==> src/rtl/ysyx_22040237_mcyc_ctrl_pkg.sv <==
// Shared definitions for the ysyx_22040237 multi-cycle sequencer:
// state encoding, reset instruction and default bus widths.
package ysyx_22040237_mcyc_ctrl_pkg;

  localparam int unsigned ADDR_W_DEF = 64;
  localparam int unsigned DATA_W_DEF = 64;

  // addi x0, x0, 0
  localparam logic [31:0] NOP_INST = 32'h0000_0013;

  typedef enum logic [2:0] {
    S_IDLE       = 3'd0,
    S_FETCH_REQ  = 3'd1,
    S_FETCH_WAIT = 3'd2,
    S_EXEC       = 3'd3,
    S_MEM_REQ    = 3'd4,
    S_MEM_WAIT   = 3'd5,
    S_WB         = 3'd6,
    S_HALT       = 3'd7
  } state_e;

endpackage

==> src/rtl/ysyx_22040237_mcyc_ctrl_perf_cnt.sv <==
// Cycle and retired-instruction counters for the multi-cycle sequencer.
// Only instantiated when YSYX_22040237_PERF_CNT_EN is defined.
module ysyx_22040237_perf_cnt (
  input  logic        clk,
  input  logic        rst,
  input  logic        cycle_en_i,
  input  logic        retire_i,
  output logic [63:0] cycle_cnt_o,
  output logic [63:0] instret_o
);

  logic [63:0] cycle_q, cycle_d;
  logic [63:0] instret_q, instret_d;

  // Increment enables come straight from the sequencer state.
  always_comb begin
    cycle_d   = cycle_q;
    instret_d = instret_q;
    if (cycle_en_i) cycle_d   = cycle_q + 64'd1;
    if (retire_i)   instret_d = instret_q + 64'd1;
  end

  // Counter registers, cleared by synchronous reset.
  always_ff @(posedge clk) begin
    if (rst) begin
      cycle_q   <= '0;
      instret_q <= '0;
    end else begin
      cycle_q   <= cycle_d;
      instret_q <= instret_d;
    end
  end

  assign cycle_cnt_o = cycle_q;
  assign instret_o   = instret_q;

endmodule

==> src/rtl/ysyx_22040237_mcyc_ctrl.sv <==
// Multi-cycle instruction sequencer and shared memory port arbiter.
// Steps FETCH -> EXEC -> (MEM) -> WB, muxes the memory port between
// instruction fetch and LSU, and strobes PC update / regfile write.
// Optional: YSYX_22040237_PERF_CNT_EN adds cycle_cnt_o / instret_o.
module ysyx_22040237_mcyc_ctrl
  import ysyx_22040237_mcyc_ctrl_pkg::*;
#(
  parameter int unsigned ADDR_W = ADDR_W_DEF,
  parameter int unsigned DATA_W = DATA_W_DEF
) (
  input  logic              clk,
  input  logic              rst,
  input  logic [ADDR_W-1:0] pc_i,
  output logic              pc_we_o,
  output logic              mem_req_o,
  output logic              mem_we_o,
  output logic [ADDR_W-1:0] mem_addr_o,
  output logic [DATA_W-1:0] mem_wdata_o,
  output logic [7:0]        mem_wmask_o,
  input  logic              mem_gnt_i,
  input  logic              mem_rvalid_i,
  input  logic [DATA_W-1:0] mem_rdata_i,
  output logic [31:0]       inst_o,
  input  logic              dec_is_load_i,
  input  logic              dec_is_store_i,
  input  logic              dec_invalid_i,
  input  logic              dec_halt_i,
  input  logic              rd_wr_en_i,
  input  logic [ADDR_W-1:0] lsu_addr_i,
  input  logic [DATA_W-1:0] lsu_wdata_i,
  input  logic [7:0]        lsu_wmask_i,
  output logic [DATA_W-1:0] lsu_rdata_o,
  output logic              rf_we_o,
  output logic              halted_o,
`ifdef YSYX_22040237_PERF_CNT_EN
  output logic [63:0]       cycle_cnt_o,
  output logic [63:0]       instret_o,
`endif
  output logic              trap_o
);

  state_e            state_q, state_d;
  logic [31:0]       inst_q, inst_d;
  logic [DATA_W-1:0] lsu_rdata_q, lsu_rdata_d;
  logic              trap_q, trap_d;

  // Next-state logic and capture of fetched instruction / load data.
  always_comb begin
    state_d     = state_q;
    inst_d      = inst_q;
    lsu_rdata_d = lsu_rdata_q;
    trap_d      = trap_q;
    unique case (state_q)
      S_IDLE:       state_d = S_FETCH_REQ;
      S_FETCH_REQ:  if (mem_gnt_i) state_d = S_FETCH_WAIT;
      S_FETCH_WAIT: begin
        if (mem_rvalid_i) begin
          inst_d  = pc_i[2] ? mem_rdata_i[63:32] : mem_rdata_i[31:0];
          state_d = S_EXEC;
        end
      end
      S_EXEC: begin
        if (dec_invalid_i) begin
          trap_d  = 1'b1;
          state_d = S_HALT;
        end else if (dec_halt_i) begin
          state_d = S_HALT;
        end else if (dec_is_load_i || dec_is_store_i) begin
          state_d = S_MEM_REQ;
        end else begin
          state_d = S_WB;
        end
      end
      S_MEM_REQ:    if (mem_gnt_i) state_d = S_MEM_WAIT;
      S_MEM_WAIT: begin
        if (mem_rvalid_i) begin
          if (dec_is_load_i) lsu_rdata_d = mem_rdata_i;
          state_d = S_WB;
        end
      end
      S_WB:         state_d = S_FETCH_REQ;
      S_HALT:       state_d = S_HALT;
      default:      state_d = S_IDLE;
    endcase
  end

  // State and datapath capture registers with synchronous reset.
  always_ff @(posedge clk) begin
    if (rst) begin
      state_q     <= S_IDLE;
      inst_q      <= NOP_INST;
      lsu_rdata_q <= '0;
      trap_q      <= 1'b0;
    end else begin
      state_q     <= state_d;
      inst_q      <= inst_d;
      lsu_rdata_q <= lsu_rdata_d;
      trap_q      <= trap_d;
    end
  end

  // Moore outputs: request fields are held stable while in a REQ state.
  always_comb begin
    mem_req_o   = 1'b0;
    mem_we_o    = 1'b0;
    mem_addr_o  = '0;
    mem_wdata_o = '0;
    mem_wmask_o = '0;
    pc_we_o     = 1'b0;
    rf_we_o     = 1'b0;
    unique case (state_q)
      S_FETCH_REQ: begin
        mem_req_o  = 1'b1;
        mem_addr_o = pc_i;
      end
      S_MEM_REQ: begin
        mem_req_o  = 1'b1;
        mem_we_o   = dec_is_store_i;
        mem_addr_o = lsu_addr_i;
        if (dec_is_store_i) begin
          mem_wdata_o = lsu_wdata_i;
          mem_wmask_o = lsu_wmask_i;
        end
      end
      S_WB: begin
        pc_we_o = 1'b1;
        rf_we_o = rd_wr_en_i;
      end
      default: ;
    endcase
  end

  assign inst_o      = inst_q;
  assign lsu_rdata_o = lsu_rdata_q;
  assign halted_o    = (state_q == S_HALT);
  assign trap_o      = trap_q;

`ifdef YSYX_22040237_PERF_CNT_EN
  ysyx_22040237_perf_cnt u_perf_cnt (
    .clk         (clk),
    .rst         (rst),
    .cycle_en_i  (state_q != S_HALT),
    .retire_i    (state_q == S_WB),
    .cycle_cnt_o (cycle_cnt_o),
    .instret_o   (instret_o)
  );
`endif

endmodule

==> config.mk <==
export PLATFORM = ihp-sg13g2
export DESIGN_NAME = ysyx_22040237_mcyc_ctrl
export DESIGN_NICKNAME = d
export VERILOG_FILES = /design/src/rtl/ysyx_22040237_mcyc_ctrl_pkg.sv /design/src/rtl/ysyx_22040237_mcyc_ctrl_perf_cnt.sv /design/src/rtl/ysyx_22040237_mcyc_ctrl.sv
export SDC_FILE = /design/constraint.sdc
export NUM_CORES = 1
export LEC_CHECK = 0
export BUFFER_PORTS_ARGS = -buffer_cell sg13g2_buf_2
export CELL_PAD_IN_SITES_DETAIL_PLACEMENT = 0
export CELL_PAD_IN_SITES_GLOBAL_PLACEMENT = 1
export CORE_ASPECT_RATIO = 0.75
export CORE_MARGIN = 25
export CORE_UTILIZATION = 33
export DETAILED_ROUTE_END_ITERATION = 8
export HOLD_SLACK_MARGIN = 0.05
export PLACE_DENSITY = 0.86
export SYNTH_ARGS = -nofsm -noshare
export SYNTH_HDL_FRONTEND = slang
export SYNTH_SLANG_ARGS = --single-unit
export TNS_END_PERCENT = 5
==> constraint.sdc <==
create_clock -name clk -period 3.45 [get_ports clk]
set_clock_uncertainty 0.15 [all_clocks]
set_input_delay 0.69 -clock clk [delete_from_list [all_inputs] [get_ports clk]]
set_output_delay 0.69 -clock clk [all_outputs]
set_load 0.03 [all_outputs]
After elaboration in Yosys (flattened, before gate mapping)
Index checks and enable logic that the tools add are counted.
{ "word_totals": {"romBits": 0, "wordCells": 41, "input_bits": 273, "out_inout_bits": 238, "ramBits": 0, "ff_bits": 100, "latchBits": 0, "n_memories": 0} }
{ "op_classes": {"reduce_logical": 8, "muxes": 18, "bitwise_logic": 0, "add_sub_neg": 0, "n_div": 0, "n_mul": 0, "n_lt_le_gt_ge": 0, "n_eq_ne": 11, "shift": 0} }
{ "op_table": {"columns": ["cell", "count"], "rows": [
  ["64-bit two-way mux", 2],
  ["64-bit case mux with 2 select lines", 1],
  ["32-bit two-way mux", 1],
  ["3-bit case mux with 7 select lines", 1],
  ["8-bit two-way mux", 2],
  ["3-bit equality test, second input constant", 4],
  ["3-bit two-way mux", 4],
  ["2-bit != test, second input constant", 4],
  ["3-bit by 2-bit equality test with 1-bit output, second input constant", 2],
  ["2-bit two-way mux", 3],
  ["1-bit two-way mux", 4],
  ["2-bit AND reduction", 2],
  ["4-bit AND reduction", 1],
  ["2-bit OR reduction", 2],
  ["3-bit by 1-bit equality test with 1-bit output, second input constant", 1],
  ["3-bit logical NOT", 1],
  ["3-bit AND reduction", 1],
  ["1-bit logical OR", 1]
]} }

Logic depth before layout (Yosys ltp)
Gate-level depths: netlist (run 1).
{ "depth": {"word_depth": 5, "ltp_mapped": 8, "mapped_depth_nobuf": 4} }

Worst setup path after synthesis (run 1)
Ideal clock, no wire load.
{ "synth_path": {"kind": "in2out", "from": "input pc_i[2]", "to": "output mem_addr_o[2]", "required_ns": 2.610, "path_stages": 4, "arrival_ns": 1.180, "path_buffers": 2, "slack_ns": 1.430, "path_cell_list": "buf_1 > buf_2 > a22oi_1 > inv_1"} }
{ "synth_between": {"elab_chain_len": 1} }
{ "synth_rtl": {"columns": ["item", "line", "rtl"], "rows": [
  ["start, declared", "ysyx_22040237_mcyc_ctrl.sv:13", "input logic [ADDR_W-1:0] pc_i,"],
  ["64-bit case mux with 2 select lines", "ysyx_22040237_mcyc_ctrl.sv:111", "unique case (state_q)"],
  ["end, declared", "ysyx_22040237_mcyc_ctrl.sv:17", "output logic [ADDR_W-1:0] mem_addr_o,"]
]} }
No other way between the ends.

Worst setup path after layout (run 1)
{ "layout_path": {"from": "register state_q[2]", "to": "output mem_wdata_o[38]"} }
{ "layout_between": {"elab_chain_len": 2} }
{ "layout_rtl": {"columns": ["item", "line", "rtl"], "rows": [
  ["start, declared", "ysyx_22040237_mcyc_ctrl.sv:42", "state_e state_q, state_d;"],
  ["start signal, assigned", "ysyx_22040237_mcyc_ctrl.sv:95", "state_q <= state_d;"],
  ["3-bit equality test", "ysyx_22040237_mcyc_ctrl.sv:111", null],
  ["64-bit two-way mux", "ysyx_22040237_mcyc_ctrl.sv:111", null],
  ["end, declared", "ysyx_22040237_mcyc_ctrl.sv:18", "output logic [DATA_W-1:0] mem_wdata_o,"]
]} }
No other way between the ends.

==> results of run 1 <==
==> cells by family (layout without fill, tap and decap cells) <==
family	after synthesis	in the layout
flip-flops	100	100
multiplexers	36	36
AO/OA/AOI/OAI	135	135
other	1	100
buffers and inverters	127	686
AND/OR/NAND/NOR	318	318
==> report_power, final <==
group          switching, W  internal [W]
clock              0.000368      0.000704
combinational      0.000924      0.000522
sequential        0.0000398       0.00170
==> layer usage <==
metal / share of wire [%] / up-vias
Metal5: 0.14 / -
Metal4: 2.6 / 4
Metal2: 49 / 3279
Metal1: - / 3623
Metal3: 48 / 131
==> final timing paths <==
path	startpoint	end	slack, ps	depth (start not counted)
worst min-delay path	trap_o$_SDFFE_PP0P_	trap_o$_SDFFE_PP0P_	150	2
worst max-delay path	state_q[2]$_SDFFE_PP0P_	mem_wdata_o[38]	700	9
worst max register to register	state_q[1]$_SDFFE_PP0P_	lsu_rdata_o[39]$_SDFFE_PP0P_	1600	8
worst min register to register	trap_o$_SDFFE_PP0P_	trap_o$_SDFFE_PP0P_	150	2
==> layout by cell type (no fill, tap or decap), drive strengths merged <==
cell	instances
nand3	3
dfrbpq	100
nand4	3
mux2	36
a21o	1
nor3	29
and4	1
a22oi	65
inv	78
nand2b	1
or2	7
tiehi	100
buf	608
nor2b	6
and3	2
nand2	130
a21oi	69
and2	75
nor2	61
==> per-stage QoR <==
stage	instance area [um^2]	power, W	cells	hold WS (ps)	worst slack [ps]
after detailed placement	15900	0.00320	1346	138	908
after global placement	15900	0.00319	1346	134	937
final	16700	0.00426	1375	146	703
after CTS	16700	0.00429	1375	147	690
after global routing	16700	0.00444	1375	165	548
after floorplan	11700	0.00270	816	211	1430
==> worst min-delay path, stage by stage, from the launching register on <==
cell	delay, ps
dfrbpq_1	180
inv_1	30
a21oi_1	50
==> registers in the layout (all words and copies together), names as in the netlist <==
signal       flops
lsu_rdata_o     64
inst_o          32
state_q          3
trap_o           1
==> area by class of cell <==
cell class	instances	area [um^2]	share of cell area (%)
flip-flops and latches	100	4900	29.3
clock inverters	12	65.3	0.390
multi-input cells	489	4720	28.2
tie cells	100	726	4.34
clock buffers	17	749	4.48
inverters	66	359	2.15
repair buffers	591	5220	31.2
==> reports/results.ini, run 1 <==
[detailed_routing]
metal4WireLength_um = 1230
routed-via-count = 7037
post_drt_wl_per_cell_um = 34.7
first_iter_violations = 253
routed_wl_um = 47800
wl_metal3_um = 23100
wl_metal2_um = 23400
viasPerCell = 5.12
firstDrtPassIters = 4
detail-route-antenna-nets = 0
route.detailed.drc = 0

[sta]
slew_violations = 0
drv_fanout = 1
grt_setup_unrepaired = no
min_period_ps = 2750
max_slew_margin_pct = 79.2
worstMarginPinSlew_ps = 521
fmax_mhz = 364
finalSetupViolCount = 0
fin_crit_sh_pct = 79.6
hold_viol = 0
tns_ps = 0

[floorplan]
initial_core_util_pct = 33.7
die_h_um = 208
die_area_um2 = 54100
coreArea_um2 = 32500
tap_cells = 0
rows = 41
io_pins = 511
die_x_um = 260

[global_route]
grt_use_metal3_pct = 19.9
grt_max_degree = 17
use_metal2_pct = 23.9
grt_antenna_before_repair = 0
grt.busiest_layer = Metal2
first_global_vias = 7350
gr-total-overflow = 0
use_metal4_pct = 0.675
grt_pass1_wl_um = 64100
grt.total_usage_pct = 11.0

[worst_setup_path]
crit_family = buffers and inverters
crit_top_cell = buf_1
arrival_ps = 1910
max_stage_delay_ps = 260
critical_path.startpoint_type = flip-flop
cp_slowest_cell = dfrbpq_1
path_cells = nor2b_2, nor2b_2, and2_1, buf_1, buf_2, buf_1, buf_1, and2_1, buf_2
worst_setup_path_end_kind = output pin
critPathMaxFanout = 8
crit_type = reg -> out
critPathBufInv = 5
cp.required_ps = 2610

[logic_synthesis]
ys_seq_area_share_pct = 44.7
synth-compound-area-share_pct = 12.3
synth_area_leaders = dfrbpq_1 45%, nand2_1 8.6%, a22oi_1 6.4%
yosysMostFrequentCell = nand2_1
synth_cell_types = 26
synthCells = 717
synthMuxAreaShare_pct = 5.96
synth_top_cell_by_area = dfrbpq_1
yosys_warnings = 1
ys_ff_latch = 100
yosysTopAreaCellShare_pct = 44.7
synth_area_um2 = 11000
synth_commonest_cells = 130 x nand2_1, 100 x dfrbpq_1, 75 x and2_1, 69 x a21oi_1, 66 x inv_1
synth_xor_area_share_pct = 0
syn_avg_cell_area_um2 = 15.3
yosys_most_used_dff = dfrbpq_1
synth_comb_area_leader = simple AND/OR/NAND/NOR gates
synthSimpleGateAreaFrac_pct = 24.8

[pwr]
leakage_nw = 1070
ir_worst_vdd_mv = 5.76
power_density_nw_per_um2 = 255

[job]
drv_cap = 0

[layout]
synthToLayoutAreaGrowth_pct = 52.7
antennaDiodeCount = 0
drive_above_1_share_pct = 40.9
final_util_pct = 51.5
fin_nets = 1638
fillCellCount = 2012

[clocking]
cts-root-buf = buf_8
clock-sinks = 100
cts_buffers = 17
clk_pin_slew_ps = 30
cts.path.max_buffers = 2
cts_hold_buf = 0
cts_setup_buffers = 0
htreeDepth = 4
clock_latency_ps = 290
tritoncts = done
cts_resized = 0

[status]
status = complete, but fails checks
violations = fanout limit

[worst_hold_path]
hp-class = reg -> reg

[placed_design]
dp_hpwl_um = 42600
io_buffer_count = 510
gp_congestion = 0.742

Note: power is estimated with default switching activity, not from simulation.
==> inputs of run 2 (changes only) <==
--- a/config.mk
+++ b/config.mk
@@ -10,10 +10,10 @@
 export CELL_PAD_IN_SITES_GLOBAL_PLACEMENT = 1
 export CORE_ASPECT_RATIO = 0.75
 export CORE_MARGIN = 25
-export CORE_UTILIZATION = 33
+export CORE_UTILIZATION = 31
 export DETAILED_ROUTE_END_ITERATION = 8
 export HOLD_SLACK_MARGIN = 0.05
-export PLACE_DENSITY = 0.86
+export PLACE_DENSITY = 0.82
 export SYNTH_ARGS = -nofsm -noshare
 export SYNTH_HDL_FRONTEND = slang
 export SYNTH_SLANG_ARGS = --single-unit
==> constraint.sdc (replaced) <==
create_clock -name clk -period 2.74 [get_ports clk]
set_clock_uncertainty 0.15 [all_clocks]
set_input_delay 0.548 -clock clk [delete_from_list [all_inputs] [get_ports clk]]
set_output_delay 0.548 -clock clk [all_outputs]
set_load 0.03 [all_outputs]
==> run 2 against run 1 <==
The flow still finishes with violations (fanout limit). Die area grew 5.0%. Non-clock buffer count grew 9. Global-route usage shrank 0.29 points. Sequential cell count is the same. Wire length grew 1.3%. Critical endpoint is now mem_addr_o[26]. Largest cell class unchanged. Largest power group unchanged.
==> reports/results.ini, run 2 (synthesis results as in run 1) <==
[detailed_routing]
first_iter_violations = 399
firstDrtPassIters = 4
routed_wl_um = 48400
route.detailed.drc = 0
viasPerCell = 5.07
post_drt_wl_per_cell_um = 35.0
detail-route-antenna-nets = 0
routed-via-count = 7018

[worst_setup_path]
cp.required_ps = 2040
critPathBufInv = 5
path_cells = nor2b_2, nor2b_2, buf_1, buf_1, buf_1, a22oi_1, inv_1, buf_2
max_stage_delay_ps = 260
crit_type = reg -> out
crit_family = buffers and inverters
critical_path.startpoint_type = flip-flop
worst_setup_path_end_kind = output pin
crit_top_cell = buf_1
critPathMaxFanout = 8
arrival_ps = 1760
cp_slowest_cell = dfrbpq_1

[clocking]
tritoncts = done
cts_resized = 0
cts_hold_buf = 0
cts_setup_buffers = 0
cts.path.max_buffers = 2
cts_buffers = 17
clock-sinks = 100
clock_latency_ps = 290
cts-root-buf = buf_8
clk_pin_slew_ps = 30
htreeDepth = 4

[pwr]
leakage_nw = 1180
seqPwrFrac_pct = 40.7
combPwrFrac_pct = 34.0
p_int_w = 0.00369
ir_worst_vdd_mv = 8.64
swShare_pct = 31.3
switching_power_w = 0.00168
power_density_nw_per_um2 = 320
p_clk_share_pct = 25.2

[sta]
min_period_ps = 2450
max_slew_margin_pct = 81.5
drv_fanout = 1
hold_viol = 0
fin_crit_sh_pct = 89.6
grt_setup_unrepaired = no
fmax_mhz = 407
worstMarginPinSlew_ps = 463
hold_ws_ps = 140
slew_violations = 0
finalSetupViolCount = 0
tns_ps = 0

[layout]
layout_common_cells = 512 x buf_2, 130 x nand2_1, 100 x dfrbpq_1, 100 x tiehi, 88 x buf_1
largest_reg_flops = 64
fin_nets = 1647
synthToLayoutAreaGrowth_pct = 53.4
final_common_cell = buf_2
antennaDiodeCount = 0
drive_above_1_share_pct = 40.8

[global_route]
grt.busiest_layer = Metal2
use_metal2_pct = 23.4
grt_use_metal3_pct = 19.7
first_global_vias = 7383
grt_pass1_wl_um = 65100
use_metal4_pct = 0.107
gr-total-overflow = 0
grt.total_usage_pct = 10.7
grt_antenna_before_repair = 0
grt_max_degree = 17

[floorplan]
initial_core_util_pct = 31.9
die_area_um2 = 56800
die_x_um = 267
coreArea_um2 = 34400
io_pins = 511
rows = 42
die_h_um = 213
tap_cells = 0

[status]
status = complete, but fails checks
violations = fanout limit

[placed_design]
io_buffer_count = 510
dp_hpwl_um = 43300
gp_congestion = 0.715

[job]
drv_cap = 0

[worst_hold_path]
hp-class = reg -> reg

[run 2: changes by cell type in the layout (fill, tap and decap cells not counted)]
cell / delta
buf_1: +8
buf_2: +1
[run 2: area by class of cell]
cell class | count | area [um^2]
Clock buffer | 17 | 749
Clock inverter | 12 | 65.3
Fill cell | 2159 | 17600
Inverter | 66 | 359
Multi-Input combinational cell | 489 | 4720
Sequential cell | 100 | 4900
Tie cell | 100 | 726
Timing Repair Buffer | 600 | 5280
[run 2: worst paths after layout]
kind | start | end | slack, ps | cells after the start
max | state_q[2]$_SDFFE_PP0P_ | mem_addr_o[26] | 290 | 8
min | trap_o$_SDFFE_PP0P_ | trap_o$_SDFFE_PP0P_ | 140 | 2
max reg2reg | state_q[0]$_SDFFE_PP0P_ | lsu_rdata_o[44]$_SDFFE_PP0P_ | 960 | 7
min reg2reg | trap_o$_SDFFE_PP0P_ | trap_o$_SDFFE_PP0P_ | 140 | 2
[run 2: metal layers]
layer | vias to the layer above | wire (um)
Metal5 | - | 39
Metal4 | 2 | 889
Metal3 | 133 | 23900
Metal2 | 3244 | 23600
Metal1 | 3639 | -
[run 2: per-stage QoR]
step	util [%]	cell area (um^2)	total power [W]	worst slack [ps]	instances
global route	48.9	16800	0.00560	119	1384
finish	48.9	16800	0.00538	286	1384
detailed placement	46.5	16000	0.00404	622	1355
global placement	46.5	16000	0.00403	673	1355
CTS	48.9	16800	0.00541	296	1384
floorplan	-	11700	0.00341	1000	816
[run 2: power groups by stage]
| stage | registers (W) | clock network (W) | logic [W] |
|---|---|---|---|
| 3_5_place_dp | 0.00221 | 0 | 0.00183 |
| 5_1_grt | 0.00220 | 0.00144 | 0.00195 |
| 2_1_floorplan | 0.00230 | 0 | 0.00111 |
| 6_report | 0.00219 | 0.00136 | 0.00183 |
| 4_1_cts | 0.00219 | 0.00139 | 0.00183 |
| 3_3_place_gp | 0.00221 | 0 | 0.00182 |
[run 2: worst min-delay path: stages (launching register included)]
cell and delay, ps:
dfrbpq_1 180, inv_1 30, a21oi_1 50
==> inputs of run 3 (changes only) <==
--- a/config.mk
+++ b/config.mk
@@ -9,7 +9,7 @@
 export CELL_PAD_IN_SITES_DETAIL_PLACEMENT = 0
 export CELL_PAD_IN_SITES_GLOBAL_PLACEMENT = 1
 export CORE_ASPECT_RATIO = 0.75
-export CORE_MARGIN = 25
+export CORE_MARGIN = 20
 export CORE_UTILIZATION = 31
 export DETAILED_ROUTE_END_ITERATION = 8
 export HOLD_SLACK_MARGIN = 0.05
==> run 3 against run 2 <==
The flow still finishes with violations (fanout limit). Die area fell by 8.3%. Hold slack improved by 5.0 ps. Combinational power barely moved. Critical path depth unchanged. Cell count hardly changed. Total power hardly changed. Clock-buffer cell count stayed put. Sequential cell count unchanged. Non-clock buffer count is 1 lower. First-iteration DRC count shrank 24%. Setup slack worse by 51 ps. Critical endpoint is now mem_wdata_o[35]. Highest routed layer is now Metal4.
==> reports/results.ini, run 3 (synthesis results as in run 1) <==
[sta]
drv_fanout = 1
slew_violations = 0
max_slew_margin_pct = 79.4
fmax_mhz = 399
fin_crit_sh_pct = 91.4
min_period_ps = 2510
worstMarginPinSlew_ps = 518
hold_viol = 0
grt_setup_unrepaired = no
finalSetupViolCount = 0
tns_ps = 0

[pwr]
leakage_nw = 1180
ir_worst_vdd_mv = 7.89
power_density_nw_per_um2 = 320

[floorplan]
initial_core_util_pct = 31.9
rows = 42
die_area_um2 = 52100
die_x_um = 257
coreArea_um2 = 34400
tap_cells = 0
die_h_um = 203
io_pins = 511

[detailed_routing]
detail-route-antenna-nets = 0
firstDrtPassIters = 4
route.detailed.drc = 0
routed-via-count = 7165
post_drt_wl_per_cell_um = 34.3
viasPerCell = 5.18
first_iter_violations = 303
routed_wl_um = 47400

[layout]
drive_above_1_share_pct = 40.8
fillCellCount = 2164
final_common_cell = buf_2
layout_common_cells = 512 x buf_2, 130 x nand2_1, 100 x dfrbpq_1, 100 x tiehi, 87 x buf_1
final_cell_area_um2 = 16800
antennaDiodeCount = 0
synthToLayoutAreaGrowth_pct = 53.3
largest_reg_flops = 64
layoutNonFillerInstCount = 1383
fin_nets = 1646

[clocking]
cts_buffers = 17
tritoncts = done
htreeDepth = 4
cts.path.max_buffers = 2
clock_latency_ps = 290
clock-sinks = 100
cts_resized = 0
clk_pin_slew_ps = 30
cts_hold_buf = 0
cts_setup_buffers = 0
cts-root-buf = buf_8

[status]
status = complete, but fails checks
violations = fanout limit

[global_route]
grt.total_usage_pct = 11.5
first_global_vias = 7370
grt_pass1_wl_um = 64400
grt_max_degree = 17
gr-total-overflow = 0
grt_antenna_before_repair = 0

[worst_setup_path]
arrival_ps = 1810
crit_family = simple AND/OR/NAND/NOR gates
critPathBufInv = 4
max_stage_delay_ps = 270
worst_setup_path_end_kind = output pin
path_cells = nor2b_2, nor2b_2, and2_1, buf_1, buf_1, buf_1, and2_1, buf_2
crit_top_cell = buf_1
critical_path.startpoint_type = flip-flop
crit_type = reg -> out
cp.required_ps = 2040
cp_slowest_cell = dfrbpq_1
critPathMaxFanout = 8

[worst_hold_path]
hp-class = reg -> reg

[placed_design]
gp_congestion = 0.659
place_inst = 1354
post_dp_cell_area_um2 = 16000
dp_hpwl_um = 41900
io_buffer_count = 510

[job]
drv_cap = 0

==> run 3: cell count changes in the layout (fill, tap and decap cells not counted) <==
cell and change:
buf_1 -1
==> run 3: worst paths after layout <==
check / slack (ps) / from / cells after the start / end
hold reg to reg: 140 / lsu_rdata_o[11]$_SDFFE_PP0P_ / 2 / lsu_rdata_o[11]$_SDFFE_PP0P_
hold / removal: 140 / lsu_rdata_o[11]$_SDFFE_PP0P_ / 2 / lsu_rdata_o[11]$_SDFFE_PP0P_
setup reg to reg: 990 / state_q[1]$_SDFFE_PP0P_ / 7 / inst_o[25]$_SDFFE_PP0P_
setup / recovery: 230 / state_q[2]$_SDFFE_PP0P_ / 8 / mem_wdata_o[35]
==> run 3: power by group <==
| part | total (W) | internal (W) | switching [W] |
|---|---|---|---|
| Clock | 0.00135 | 0.000887 | 0.000465 |
| Combinational | 0.00182 | 0.000666 | 0.00116 |
| Sequential | 0.00220 | 0.00214 | 0.0000588 |
==> run 3: layout make-up <==
cell class / count / area, um^2 / area share [%]
inverters: 66 / 359 / 2.14
flip-flops and latches: 100 / 4900 / 29.2
tie cells: 100 / 726 / 4.32
clock buffers: 17 / 749 / 4.46
repair buffers: 599 / 5280 / 31.4
clock inverters: 12 / 65.3 / 0.389
multi-input cells: 489 / 4720 / 28.1
==> run 3: per-stage QoR <==
stage / setup slack [ps] / utilization [%] / hold slack, ps / total power [W]
2_1_floorplan: 1000 / - / 211 / 0.00341
3_3_place_gp: 624 / 46.5 / 129 / 0.00402
3_5_place_dp: 567 / 46.5 / 136 / 0.00404
4_1_cts: 246 / 48.9 / 146 / 0.00541
5_1_grt: 56.9 / 48.9 / 160 / 0.00560
6_report: 234 / 48.9 / 145 / 0.00538
==> run 3: per-layer routing <==
layer | up-vias | GRT usage [%] | routed length [um]
Metal1 | 3639 | - | -
Metal2 | 3369 | 25.6 | 22700
Metal3 | 157 | 20.5 | 23500
Metal4 | 0 | 0.207 | 1180
Metal5 | - | 0 | 0
==> run 3: worst reg2reg max path, stage delays in order, from the launching register on <==
cell	delay (ps)
dfrbpq_1	180
buf_1	160
nor2b_2	210
and3_1	270
buf_1	200
buf_1	290
nor2_2	80
nor3_2	90
